<file path="src/rtl/cpu_pkg.sv">
// Shared constants and selector enum for the 16-bit CPU front end.
// The return-address stack in fetch_unit is enabled with FETCH_STACK_EN.
package cpu_pkg;

  localparam int WIDTH  = 16;
  localparam int NWORDS = 1024;
  localparam int AW     = $clog2(NWORDS);

  localparam logic [AW-1:0] RESET_PC = '0;

  typedef enum logic [2:0] {
    SEL_INC,
    SEL_BRANCH,
    SEL_JUMP,
    SEL_CALL,
    SEL_RET
  } next_pc_sel_t;

endpackage

</file>
<file path="src/rtl/fetch_stack.sv">
// Return-address LIFO for fetch_unit; a push while full drops the oldest entry.
// Only instantiated when FETCH_STACK_EN is defined.
module fetch_stack
  import cpu_pkg::*;
#(
  parameter int DEPTH = 4,
  parameter int DW    = AW
) (
  input  logic          clk,
  input  logic          reset,
  input  logic          push,
  input  logic          pop,
  input  logic [DW-1:0] din,
  output logic [DW-1:0] top,
  output logic          empty,
  output logic          full
);

  localparam int CW = $clog2(DEPTH + 1);
  localparam int IW = (DEPTH > 1) ? $clog2(DEPTH) : 1;

  logic [DW-1:0] mem [DEPTH];
  logic [CW-1:0] count;
  logic [IW-1:0] top_idx;
  logic [IW-1:0] wr_idx;

  assign empty   = (count == '0);
  assign full    = (count == CW'(DEPTH));
  assign top_idx = IW'(count - CW'(1));
  assign wr_idx  = IW'(count);
  // Popping an empty stack yields 0 so a bad return lands at address 0.
  assign top     = empty ? '0 : mem[top_idx];

  always_ff @(posedge clk or negedge reset) begin
    if (!reset) begin
      count <= '0;
      for (int i = 0; i < DEPTH; i++) mem[i] <= '0;
    end else if (push) begin
      if (full) begin
        for (int i = 0; i < DEPTH - 1; i++) mem[i] <= mem[i+1];
        mem[DEPTH-1] <= din;
      end else begin
        mem[wr_idx] <= din;
        count       <= count + CW'(1);
      end
    end else if (pop && !empty) begin
      count <= count - CW'(1);
    end
  end

endmodule

</file>
<file path="src/rtl/fetch_unit.sv">
// Instruction-fetch stage: PC, instruction register and redirect handling.
// Define FETCH_STACK_EN to enable call/return through the hardware stack.
module fetch_unit
  import cpu_pkg::*;
#(
  parameter int DEPTH = 4
) (
  input  logic             clk,
  input  logic             reset,
  input  logic             stall,
  input  logic             jump,
  input  logic             branch,
  input  logic             call,
  input  logic             ret,
  input  logic [AW-1:0]    jump_addr,
  input  logic [AW-1:0]    branch_off,
  input  logic [WIDTH-1:0] instr_in,
  output logic [AW-1:0]    pc_addr,
  output logic [WIDTH-1:0] ir,
  output logic [AW-1:0]    ir_pc,
  output logic             ir_valid,
  output logic             stack_err
);

  logic [AW-1:0] pc;
  logic [AW-1:0] target;
  logic [AW-1:0] ret_addr;
  logic          ret_en;
  next_pc_sel_t  sel;

`ifdef FETCH_STACK_EN
  logic [AW-1:0] stack_top;
  logic          stack_empty;
  logic          stack_full;
  logic          push;
  logic          pop;
  logic          err;

  assign ret_en   = ret;
  assign ret_addr = stack_top;
  assign push     = !stall && (sel == SEL_CALL);
  assign pop      = !stall && (sel == SEL_RET);

  fetch_stack #(
    .DEPTH (DEPTH),
    .DW    (AW)
  ) u_stack (
    .clk   (clk),
    .reset (reset),
    .push  (push),
    .pop   (pop),
    .din   (ir_pc + AW'(1)),
    .top   (stack_top),
    .empty (stack_empty),
    .full  (stack_full)
  );

  always_ff @(posedge clk or negedge reset) begin
    if (!reset) begin
      err <= 1'b0;
    end else if ((push && stack_full) || (pop && stack_empty)) begin
      err <= 1'b1;
    end
  end

  assign stack_err = err;
`else
  logic unused_ret;

  assign unused_ret = ret;
  assign ret_en     = 1'b0;
  assign ret_addr   = '0;
  assign stack_err  = 1'b0;
`endif

  // Redirects only count when they come from a valid decoded instruction.
  always_comb begin
    sel = SEL_INC;
    if (ir_valid) begin
      if (ret_en)      sel = SEL_RET;
      else if (call)   sel = SEL_CALL;
      else if (jump)   sel = SEL_JUMP;
      else if (branch) sel = SEL_BRANCH;
    end
  end

  always_comb begin
    target = pc + AW'(1);
    case (sel)
      SEL_BRANCH: target = ir_pc + branch_off;
      SEL_JUMP:   target = jump_addr;
      SEL_CALL:   target = jump_addr;
      SEL_RET:    target = ret_addr;
      default:    target = pc + AW'(1);
    endcase
  end

  // On a redirect the word fetched from the old pc is captured but flushed.
  always_ff @(posedge clk or negedge reset) begin
    if (!reset) begin
      pc       <= RESET_PC;
      ir       <= '0;
      ir_pc    <= '0;
      ir_valid <= 1'b0;
    end else if (!stall) begin
      pc       <= target;
      ir       <= instr_in;
      ir_pc    <= pc;
      ir_valid <= (sel == SEL_INC);
    end
  end

  assign pc_addr = pc;

endmodule

</file>
<file path="config.mk">
export PLATFORM = asap7
export DESIGN_NAME = fetch_unit
export DESIGN_NICKNAME = d
export VERILOG_FILES = /design/src/rtl/cpu_pkg.sv /design/src/rtl/fetch_stack.sv /design/src/rtl/fetch_unit.sv
export SDC_FILE = /design/constraint.sdc
export NUM_CORES = 1
export LEC_CHECK = 0
export ABC_AREA = 1
export BUFFER_PORTS_ARGS = -buffer_cell BUFx2_ASAP7_75t_R
export CORE_MARGIN = 1.2
export CORE_UTILIZATION = 57
export CORNER = TC
export CTS_CLUSTER_DIAMETER = 50
export DETAILED_ROUTE_END_ITERATION = 10
export PLACE_DENSITY_LB_ADDON = 0.3
export SLEW_MARGIN = 10
export SYNTH_ARGS = -nofsm -noshare
export SYNTH_HDL_FRONTEND = slang
export SYNTH_SLANG_ARGS = --single-unit
</file>
<file path="constraint.sdc">
# times in ps, capacitances in fF
create_clock -name clk -period 490 [get_ports clk]
set_clock_uncertainty 5 [all_clocks]
set_input_delay 98 -clock clk [delete_from_list [all_inputs] [get_ports clk]]
set_output_delay 98 -clock clk [all_outputs]
set_load 0.5 [all_outputs]
</file>
==> qor.txt, run 1 <==
Pwr per Cell Area - 7060 nW/um^2
CTS tree - done
Worst-path cell chain - INVx4, OA21x2, INVx2, OAI21x1, INVx1, AND3x1, AOI21x1, AOI22x1
Sw power - 0.132 mW
Routed len/inst - 1.61 um
Final TNS setup - 0 ps
Post-synth top area cell - DFFASRHQNx1
First-pass GRT wire length - 1.21 mm
Mapped Cells - 284
Setup violations, final - 0
Area Growth Syn to Fin - 24.4%
DR DRC count - 0
Post-synth cell types - 35
Initial DRC Count - 32
Routed M3 length - 330 um
M4 WL - 85 um
Post-DP HPWL - 579 um
ANT nets after route - 0
# nets final - 440
Vias per inst - 6.04
Global placement routability congestion - 0.542
Die Y-Extent - 10.4 um
Clock Root Buffer - BUFx2
I/O pins - 81
H-tree depth - 2
Top cells by area, synth - DFFASRHQNx1 39%, NOR2x1 9.7%, AO21x1 8.9%
Largest net degree at the start of global routing - 38
Status - complete, no violations
Max_slew headroom - 0.476
Slowest stage delay, CP - 81 ps
Static Leak - 27.7 nW
Power Total - 0.318 mW
Internal power - 0.186 mW
Slowest cell on crit path - DFFASRHQNx1
Yosys warning count - 1
Final core occ - 0.755
Antenna cell count - 0
M2 wire length - 254 um
Gate power share - 0.480
Clock share of power - 0.152
Setup Buffers After CTS - 0
Critical path buffer and inverter count - 3
Finished Layout Cells - 452
Minimum clock period - 300 ps
Core area - 59.6 um^2
Syn_area_per_cell - 0.127 um^2
Initial Utilization - 0.607
Sequential-to-total area share from yosys stat - 0.388
DIE WIDTH - 10.4 um
GRT overflow - 0
Routed vias - 2,728
Mapped Area - 36.2 um^2
Post-cts sizing count - 0
RSZ-0062 raised after global routing - false
Post-synth top area share - 0.388
Hold/Removal Path Class - in -> reg
Clk pin slew, worst setup/hold paths - 35 ps
Number of global-route vias before repair - 2,645
Cell family with most CP delay - compound AO/OA/AOI/OAI gates
Num CTS Buffers - 5
Critical path class - reg -> reg
# hold bufs at CTS - 0
Worst Setup Start Kind - register
Clock sinks - 37
Drt total wl - 727 um
Critical Path Fanout Max - 12
Seq pwr share - 0.368
PortBufs - 78
Maximum clock path buffer count - 2
Sw Ratio - 0.414
Max_cap viols - 0
Max Fclk - 3.33 GHz
FF+latch count, synth - 37
Final Hold Vio Count - 0
Data arrival, critical path - 328 ps
Layout cell share with drive strength beyond 1 - 0.321
All-Layer GR Usage - 0.0858
Worst path required time - 518 ps
Worst skew pair latency - 53 ps
Hold_ws - 52.2 ps
CP endpoint kind - register
DR pass1 iterations - 3
VDD IR max - 0.00176 V
Site Rows - 28
Final Max Slew Viols - 0
Die ar. - 107 um^2
Tcrit/Tclk final - 0.612
Worst-Margin Slew - 168 ps
Placed cell count - 445
FILL cells - 340
-- layout by cell type, fill, tap and decap left out, drive strengths merged, types with 2 or more instances in the layout --
master      n
XOR2       10
AOI221      2
INV        58
TIEHI      37
DFFASRHQN  37
NAND3       2
AND3        2
AO21       37
OR2         3
NOR2       42
AOI22       5
AND2        9
NAND2      20
OAI21       8
OR3         4
BUF        86
OA21        5
AOI21      20
-- worst reg2reg max path, delay by kind of cell (launching register included) --
family	cells	stage delay [ps]
flip-flops	1	81
buffers and inverters	3	69
AO/OA/AOI/OAI	4	87
AND/OR/NAND/NOR	1	38
-- synth_stat cells --
cell type and number:
INVx1 50, NOR2x1 40, AO21x1 37, DFFASRHQNx1 37
AOI21x1 20, NAND2x1 19, BUFx2 10, AND2x2 9
XOR2x2 9, OAI21x1 8, AOI22x1 5, OA21x2 5
INVx2 4, OR3x1 4, OR2x2 3, AND3x1 2
AOI221x1 2, INVx3 2, NOR2x2 2, AO22x1 1
AO32x1 1, BUFx6f 1, FAx1 1, INVx4 1
MAJx2 1, NAND2x2 1, NAND3x1 1, NAND3x2 1
NOR3x1 1, OA211x2 1, OA22x2 1, OAI22x1 1
TIEHIx1 1, TIELOx1 1, XOR2x1 1
-- power groups by stage --
| stage | combinational, mW | sequential (mW) | clock (mW) |
|---|---|---|---|
| 3_5_place_dp | 0.153 | 0.119 | 0 |
| 6_report | 0.153 | 0.117 | 0.0482 |
| 4_1_cts | 0.153 | 0.117 | 0.0486 |
| 3_3_place_gp | 0.151 | 0.119 | 0 |
| 2_1_floorplan | 0.120 | 0.116 | 0 |
| 5_1_grt | 0.162 | 0.118 | 0.0512 |
-- metrics by stage --
step	instance area, um^2	setup WS, ps
final	45.0	190
after detailed placement	44.4	149
after floorplan	37.8	188
after CTS	45.0	192
after global placement	44.4	155
after global routing	45.0	179
-- metal layers --
| metal | GRT usage | part of all wire |
|---|---|---|
| M2 | 0.187 | 0.35 |
| M3 | 0.159 | 0.45 |
| M4 | 0.0344 | 0.12 |
| M5 | 0.0433 | 0.077 |
| M6 | 0 | 0 |
| M7 | 0 | 0 |
-- registers in the layout, indices dropped and copies added, names as in the netlist --
signal / cells
ir_pc: 10
ir: 16
ir_valid: 1
pc_addr: 10
-- path summary, 6_finish.rpt --
path | startpoint | to | slack, ps | cells past startpoint
setup / recovery | ir_valid$_DFFE_PN0N_ | pc_addr[5]$_DFFE_PN0N_ | 190 | 8
hold / removal | instr_in[1] | ir[1]$_DFFE_PN0N_ | 52 | 2
setup reg to reg | ir_valid$_DFFE_PN0N_ | pc_addr[5]$_DFFE_PN0N_ | 190 | 8
hold reg to reg | pc_addr[4]$_DFFE_PN0N_ | pc_addr[4]$_DFFE_PN0N_ | 67 | 1
max in group asynchronous | reset | ir[13]$_DFFE_PN0N_ | 378 | 1
min in group asynchronous | reset | ir_pc[8]$_DFFE_PN0N_ | 63 | 1
-- cells by family (layout without fill, tap and decap cells) --
family,after synthesis,after routing,share of synthesized area
DFF,37,37,0.388
adders and majority gates,2,2,0.00927
buffers and inverters,68,144,0.0975
and+or+nand+nor,83,83,0.215
AOI/OAI and AO/OA,82,82,0.243
other,2,38,0.00242
xor gates and xnor gates,10,10,0.0447
-- final cells by class --
cell class | instances | area (um^2) | share of cell area
Clock buffer | 6 | 0.539 | 0.0120
Clock inverter | 1 | 0.0875 | 0.00194
Inverter | 57 | 2.65 | 0.0590
Multi-Input combinational cell | 177 | 18.5 | 0.412
Sequential cell | 37 | 14.0 | 0.312
Tap cell | 56 | 1.63 | 0.0363
Tie cell | 38 | 1.66 | 0.0369
Timing Repair Buffer | 80 | 5.86 | 0.130
No activity file was read; power rests on OpenSTA's default activity.
==> run 2, diff against run 1 <==
--- a/config.mk
+++ b/config.mk
@@ -8,7 +8,7 @@
 export ABC_AREA = 1
 export BUFFER_PORTS_ARGS = -buffer_cell BUFx2_ASAP7_75t_R
 export CORE_MARGIN = 1.2
-export CORE_UTILIZATION = 57
+export CORE_UTILIZATION = 53
 export CORNER = TC
 export CTS_CLUSTER_DIAMETER = 50
 export DETAILED_ROUTE_END_ITERATION = 10
==> constraint.sdc (replaced) <==
# times in ps, capacitances in fF
create_clock -name clk -period 315 [get_ports clk]
set_clock_uncertainty 5 [all_clocks]
set_input_delay 63 -clock clk [delete_from_list [all_inputs] [get_ports clk]]
set_output_delay 63 -clock clk [all_outputs]
set_load 0.5 [all_outputs]
==> run 2 against run 1 <==
Maximum frequency grew 2.8%. Power rose by 61%. Final cell count grew 1.5%. Die area grew 5.8%. Register-to-register slack got worse by 170 ps. Sequential cell count unchanged. Global-route usage down 0.58 points. Combinational power increased by 56%. Largest cell class unchanged. Highest routed layer unchanged. Critical path type unchanged. Sequential power increased by 56%. Sequential share of layout area shrank 0.35 points.
==> qor.txt, run 2 (synthesis gave the netlist of run 1 again) <==
Antenna cell count - 0 (unchanged)
VDD IR max - 0.00278 V (was 0.00176 V)
Hold Crit Start - instr_in[0] (was instr_in[1])
PortBufs - 78 (unchanged)
Static Leak - 28.2 nW (was 27.7 nW)
Hold/Removal Path Class - in -> reg (unchanged)
Clock Root Buffer - BUFx2 (unchanged)
Gate power share - 0.465 (was 0.480)
Tcrit/Tclk final - 0.927 (was 0.612)
Site Rows - 30 (was 28)
Layout cell share with drive strength beyond 1 - 0.326 (was 0.321)
Minimum clock period - 292 ps (was 300 ps)
Final core occ - 0.685 (was 0.755)
Core area - 66.5 um^2 (was 59.6 um^2)
Final Hold Vio Count - 0 (unchanged)
Finished Layout Cells - 459 (was 452)
Data arrival, critical path - 322 ps (was 328 ps)
Setup crit start - ir_pc[1]$_DFFE_PN0N_ (was ir_valid$_DFFE_PN0N_)
Post-DP HPWL - 569 um (was 579 um)
Commonest cells after routing, fill and taps aside - 83 x BUFx2, 50 x INVx1, 40 x NOR2x1 (unchanged)
Final Max Slew Viols - 0 (unchanged)
Status - complete, no violations (unchanged)
Most flops, register - ir (unchanged)
ANT nets after route - 0 (unchanged)
First-pass GRT wire length - 1.17 mm (was 1.21 mm)
Pwr per Cell Area - 11,200 nW/um^2 (was 7060 nW/um^2)
Routed M3 length - 327 um (was 330 um)
Largest net degree at the start of global routing - 38 (unchanged)
Routed vias - 2,740 (was 2,728)
DR DRC count - 0 (unchanged)
Clock share of power - 0.179 (was 0.152)
CP endpoint kind - register (unchanged)
DIE WIDTH - 10.7 um (was 10.4 um)
M2 wire length - 250 um (was 254 um)
DR pass1 iterations - 4 (was 3)
# hold bufs at CTS - 0 (unchanged)
Setup violations, final - 0 (unchanged)
Max_cap viols - 0 (unchanged)
Die Y-Extent - 10.7 um (was 10.4 um)
FILL cells - 423 (was 340)
Slowest cell on crit path - DFFASRHQNx1 (unchanged)
Clock sinks - 37 (unchanged)
Max FFs per register - 16 (unchanged)
Number of global-route vias before repair - 2,663 (was 2,645)
Initial Utilization - 0.544 (was 0.607)
Initial DRC Count - 97 (was 32)
M4 WL - 85 um (unchanged)
Area Growth Syn to Fin - 25.8% (was 24.4%)
Max Fclk - 3.42 GHz (was 3.33 GHz)
All-Layer GR Usage - 0.0800 (was 0.0858)
Global placement routability congestion - 0.536 (was 0.542)
I/O pins - 81 (unchanged)
Worst skew pair latency - 54 ps (was 53 ps)
Critical path class - reg -> reg (unchanged)
Sw Ratio - 0.405 (was 0.414)
H-tree depth - 2 (unchanged)
Max_slew headroom - 0.489 (was 0.476)
Routed len/inst - 1.56 um (was 1.61 um)
Post-cts sizing count - 0 (unchanged)
Setup Buffers After CTS - 0 (unchanged)
CP most frequent cell - AOI21x1
Placed cell count - 451 (was 445)
Final TNS setup - 0 ps (unchanged)
Vias per inst - 5.97 (was 6.04)
GRT overflow - 0 (unchanged)
Worst path required time - 345 ps (was 518 ps)
Worst-Margin Slew - 164 ps (was 168 ps)
Leading cell type in the layout, fill and taps excluded - BUFx2 (unchanged)
CTS tree - done (unchanged)
# nets final - 442 (was 440)
Sw power - 0.207 mW (was 0.132 mW)
Slowest stage delay, CP - 79 ps (was 81 ps)
Internal power - 0.304 mW (was 0.186 mW)
Drt total wl - 718 um (was 727 um)
Worst Setup Start Kind - register (unchanged)
Clk pin slew, worst setup/hold paths - 38 ps (was 35 ps)
Maximum clock path buffer count - 2 (unchanged)
Seq pwr share - 0.355 (was 0.368)
Critical Path Fanout Max - 3 (was 12)
Num CTS Buffers - 5 (unchanged)
Die ar. - 114 um^2 (was 107 um^2)
FF-to-FF Start - ir_pc[1]$_DFFE_PN0N_ (was ir_valid$_DFFE_PN0N_)
Worst-path cell chain - INVx1, FAx1, NOR2x1, OAI21x1, INVx1, AOI21x1, AOI21x1, OAI21x1, AOI21x1 (was INVx4, OA21x2, INVx2, OAI21x1, INVx1, AND3x1, AOI21x1, AOI22x1)
RSZ-0062 raised after global routing - false (unchanged)
## run 2: cell count changes in the layout (fill, tap and decap cells not counted), sizes merged
cell  delta
BUF      +3
## run 2: final timing paths
kind | depth (start not counted) | to | slack [ps]
min in group asynchronous | 1 | ir[7]$_DFFE_PN0N_ | 31
hold / removal | 2 | ir[0]$_DFFE_PN0N_ | 16
setup reg to reg | 9 | pc_addr[6]$_DFFE_PN0N_ | 23
setup / recovery | 9 | pc_addr[6]$_DFFE_PN0N_ | 23
hold reg to reg | 1 | pc_addr[4]$_DFFE_PN0N_ | 65
max in group asynchronous | 1 | pc_addr[7]$_DFFE_PN0N_ | 242
## run 2: per-layer routing
metal  global-route usage  share of wire  up-vias
M4                 0.0352           0.12       49
M6                      0              0        0
M3                  0.151           0.46      157
M5                 0.0354          0.075        0
M1                      -              -     1073
M7                      0              0        -
M2                  0.173           0.35     1461
## run 2: through the flow
step | power (mW) | hold slack [ps] | worst slack (ps) | area [um^2]
after global placement | 0.421 | 66.2 | 17.0 | 44.7
after CTS | 0.513 | 15.0 | 24.2 | 45.5
after floorplan | 0.366 | 36.8 | 45.5 | 37.8
after detailed placement | 0.424 | 66.9 | 15.2 | 44.7
final | 0.511 | 16.0 | 23.0 | 45.5
after global routing | 0.533 | 11.6 | 12.9 | 45.5
## run 2: layout make-up
| cell class | count | area (um^2) | share of cell area |
|---|---|---|---|
| multi-input combinational | 177 | 18.5 | 0.407 |
| sequential | 37 | 14.0 | 0.308 |
| timing repair buffer | 82 | 6.04 | 0.133 |
| inverter | 57 | 2.65 | 0.0583 |
| tap | 60 | 1.75 | 0.0384 |
| tie | 38 | 1.66 | 0.0365 |
| clock buffer | 7 | 0.744 | 0.0163 |
| clock inverter | 1 | 0.102 | 0.00224 |
## run 2: critical path, delay by kind of cell (launching register included)
kind,cells,cell delay (ps)
DFF,1,79
AOI/OAI and AO/OA,5,77
buffers and inverters,2,56
adders and majority gates,1,35
and+or+nand+nor,1,19
## run 2: power by group through the flow
stage	Clock, mW	Combinational (mW)	Sequential, mW
after global routing	0.0967	0.252	0.184
after detailed placement	0	0.238	0.186
final	0.0917	0.238	0.182
after floorplan	0	0.186	0.180
after global placement	0	0.236	0.185
after CTS	0.0928	0.239	0.182
==> run 3, diff against run 2 <==
--- a/config.mk
+++ b/config.mk
@@ -8,8 +8,9 @@
 export ABC_AREA = 1
 export BUFFER_PORTS_ARGS = -buffer_cell BUFx2_ASAP7_75t_R
 export CORE_MARGIN = 1.2
-export CORE_UTILIZATION = 53
+export CORE_UTILIZATION = 55
 export CORNER = TC
+export CTS_BUF_LIST = BUFx2_ASAP7_75t_R BUFx4_ASAP7_75t_R BUFx8_ASAP7_75t_R
 export CTS_CLUSTER_DIAMETER = 50
 export DETAILED_ROUTE_END_ITERATION = 10
 export PLACE_DENSITY_LB_ADDON = 0.3
==> run 3 against run 2 <==
Combinational power about the same. Sequential cell count unchanged. Die area down 2.8%. Largest power group unchanged.
==> qor.txt, run 3 (synthesis gave the netlist of run 1 again) <==
WHS Endpoint - ir[3]$_DFFE_PN0N_ (was ir[0]$_DFFE_PN0N_)
DIE WIDTH - 10.5 um (was 10.7 um)
Pwr per Cell Area - 11,000 nW/um^2 (was 11,200 nW/um^2)
GRT overflow - 0 (unchanged)
Max Fclk - 3.39 GHz (was 3.42 GHz)
CP endpoint kind - register (unchanged)
Storage cell area - 14.0 um^2 (unchanged)
RSZ-0062 raised after global routing - false (unchanged)
Layout cell share with drive strength beyond 1 - 0.326 (unchanged)
Status - complete, no violations (unchanged)
Tcrit/Tclk final - 0.935 (was 0.927)
Minimum clock period - 295 ps (was 292 ps)
First-pass GRT wire length - 1.17 mm (about the same)
# nets final - 442 (unchanged)
Final core occ - 0.720 (was 0.685)
Leading cell type in the layout, fill and taps excluded - BUFx2 (unchanged)
Static Leak - 28.0 nW (was 28.2 nW)
VDD IR max - 0.00276 V (was 0.00278 V)
Critical path class - reg -> reg (unchanged)
PortBufs - 78 (unchanged)
Routed len/inst - 1.56 um (about the same)
CTS tree - done (unchanged)
Worst path required time - 346 ps (was 345 ps)
Global placement routability congestion - 0.542 (was 0.536)
Max_cap viols - 0 (unchanged)
Area Growth Syn to Fin - 25.4% (was 25.8%)
Final Hold Vio Count - 0 (unchanged)
ANT nets after route - 0 (unchanged)
I/O pins - 81 (unchanged)
Core area - 63.0 um^2 (was 66.5 um^2)
Initial DRC Count - 86 (was 97)
Initial Utilization - 0.574 (was 0.544)
Drt total wl - 712 um (was 718 um)
Final TNS setup - 0 ps (unchanged)
Largest net degree at the start of global routing - 39 (was 38)
Num CTS Buffers - 5 (unchanged)
Antenna cell count - 0 (unchanged)
DR pass1 iterations - 3 (was 4)
Die Y-Extent - 10.5 um (was 10.7 um)
H-tree depth - 2 (unchanged)
Max_slew headroom - 0.499 (was 0.489)
Commonest cells after routing, fill and taps aside - 83 x BUFx2, 50 x INVx1, 40 x NOR2x1 (unchanged)
Hold/Removal Path Class - in -> reg (unchanged)
Post-cts sizing count - 0 (unchanged)
Setup Buffers After CTS - 0 (unchanged)
Multi-input logic area - 18.5 um^2 (unchanged)
# hold bufs at CTS - 0 (unchanged)
Clock sinks - 37 (unchanged)
Worst-Margin Slew - 160 ps (was 164 ps)
Worst skew pair latency - 55 ps (was 54 ps)
Clock Root Buffer - BUFx2 (unchanged)
Max FFs per register - 16 (unchanged)
Hold path depth - 2 (unchanged)
Power Total - 0.499 mW (was 0.511 mW)
R2r endpoint - pc_addr[6]$_DFFE_PN0N_ (unchanged)
Most flops, register - ir (unchanged)
Die ar. - 110 um^2 (was 114 um^2)
FF-to-FF path depth - 9 (unchanged)
Data arrival, critical path - 325 ps (was 322 ps)
All-Layer GR Usage - 0.0815 (was 0.0800)
Post-DP HPWL - 574 um (was 569 um)
Worst Setup Start Kind - register (unchanged)
DR DRC count - 0 (unchanged)
Critical Path Fanout Max - 3 (unchanged)
Clk pin slew, worst setup/hold paths - 38 ps (about the same)
FILL cells - 366 (was 423)
Final Max Slew Viols - 0 (unchanged)
FF-to-FF Start - ir_pc[1]$_DFFE_PN0N_ (unchanged)
Number of global-route vias before repair - 2,627 (was 2,663)
Routed vias - 2,742 (was 2,740)
Maximum clock path buffer count - 2 (unchanged)
Setup violations, final - 0 (unchanged)
R2R setup slack - 20 ps (was 23 ps)
Hold Crit Start - instr_in[3] (was instr_in[0])
Site Rows - 29 (was 30)
Vias per inst - 6.00 (was 5.97)
run 3: cell count changes in the layout (fill, tap and decap cells not counted):
cell	before	now
BUFx10	1	0
BUFx3	4	3
BUFx6f	0	1
INVx2	4	5
run 3: layout make-up:
cell class / instances / area share
multi-input combinational: 177 / 0.409
sequential: 37 / 0.309
timing repair buffer: 82 / 0.134
inverter: 57 / 0.0585
tap: 58 / 0.0373
tie: 38 / 0.0366
clock buffer: 6 / 0.0119
clock inverter: 2 / 0.00353
run 3: worst max-delay path by stage:
stage	start	end	slack, ps	depth (start not counted)
2_1_floorplan	ir_pc[1]$_DFFE_PN0N_	pc_addr[6]$_DFFE_PN0N_	46	9
3_3_place_gp	branch_off[0]	pc_addr[4]$_DFFE_PN0N_	14	10
3_5_place_dp	branch_off[0]	pc_addr[4]$_DFFE_PN0N_	11	10
4_1_cts	ir_pc[1]$_DFFE_PN0N_	pc_addr[6]$_DFFE_PN0N_	22	9
5_1_grt	ir_pc[1]$_DFFE_PN0N_	pc_addr[6]$_DFFE_PN0N_	9	9
6_report	ir_pc[1]$_DFFE_PN0N_	pc_addr[6]$_DFFE_PN0N_	20	9
run 3: metal layers:
metal	wire [um]	vias up	global-route usage
M7	0	-	0
M6	0	0	0
M5	52	0	0.0379
M4	78	53	0.0340
M3	327	181	0.152
M2	253	1435	0.177
M1	-	1073	-
run 3: critical path, cell delays in order, from the launching register on:
cell         delay, ps
DFFASRHQNx1         79
INVx1               30
FAx1                35
NOR2x1              20
OAI21x1             15
INVx1               25
AOI21x1             19
AOI21x1             17
OAI21x1             17
AOI21x1             13
run 3: per-stage QoR:
step / instances / cell area (um^2) / hold WS (ps) / setup slack (ps)
after floorplan: 320 / 37.8 / 36.8 / 45.5
after global placement: 449 / 44.7 / 66.6 / 14.4
after detailed placement: 449 / 44.7 / 66.8 / 10.7
after CTS: 457 / 45.4 / 14.5 / 21.7
after global routing: 457 / 45.4 / 11.4 / 9.02
final: 457 / 45.4 / 15.7 / 20.4
run 3: where the power goes:
| part | total [mW] | switching [mW] | internal [mW] |
|---|---|---|---|
| Clock | 0.0788 | 0.0491 | 0.0297 |
| Sequential | 0.181 | 0.0305 | 0.150 |
| Combinational | 0.240 | 0.127 | 0.113 |
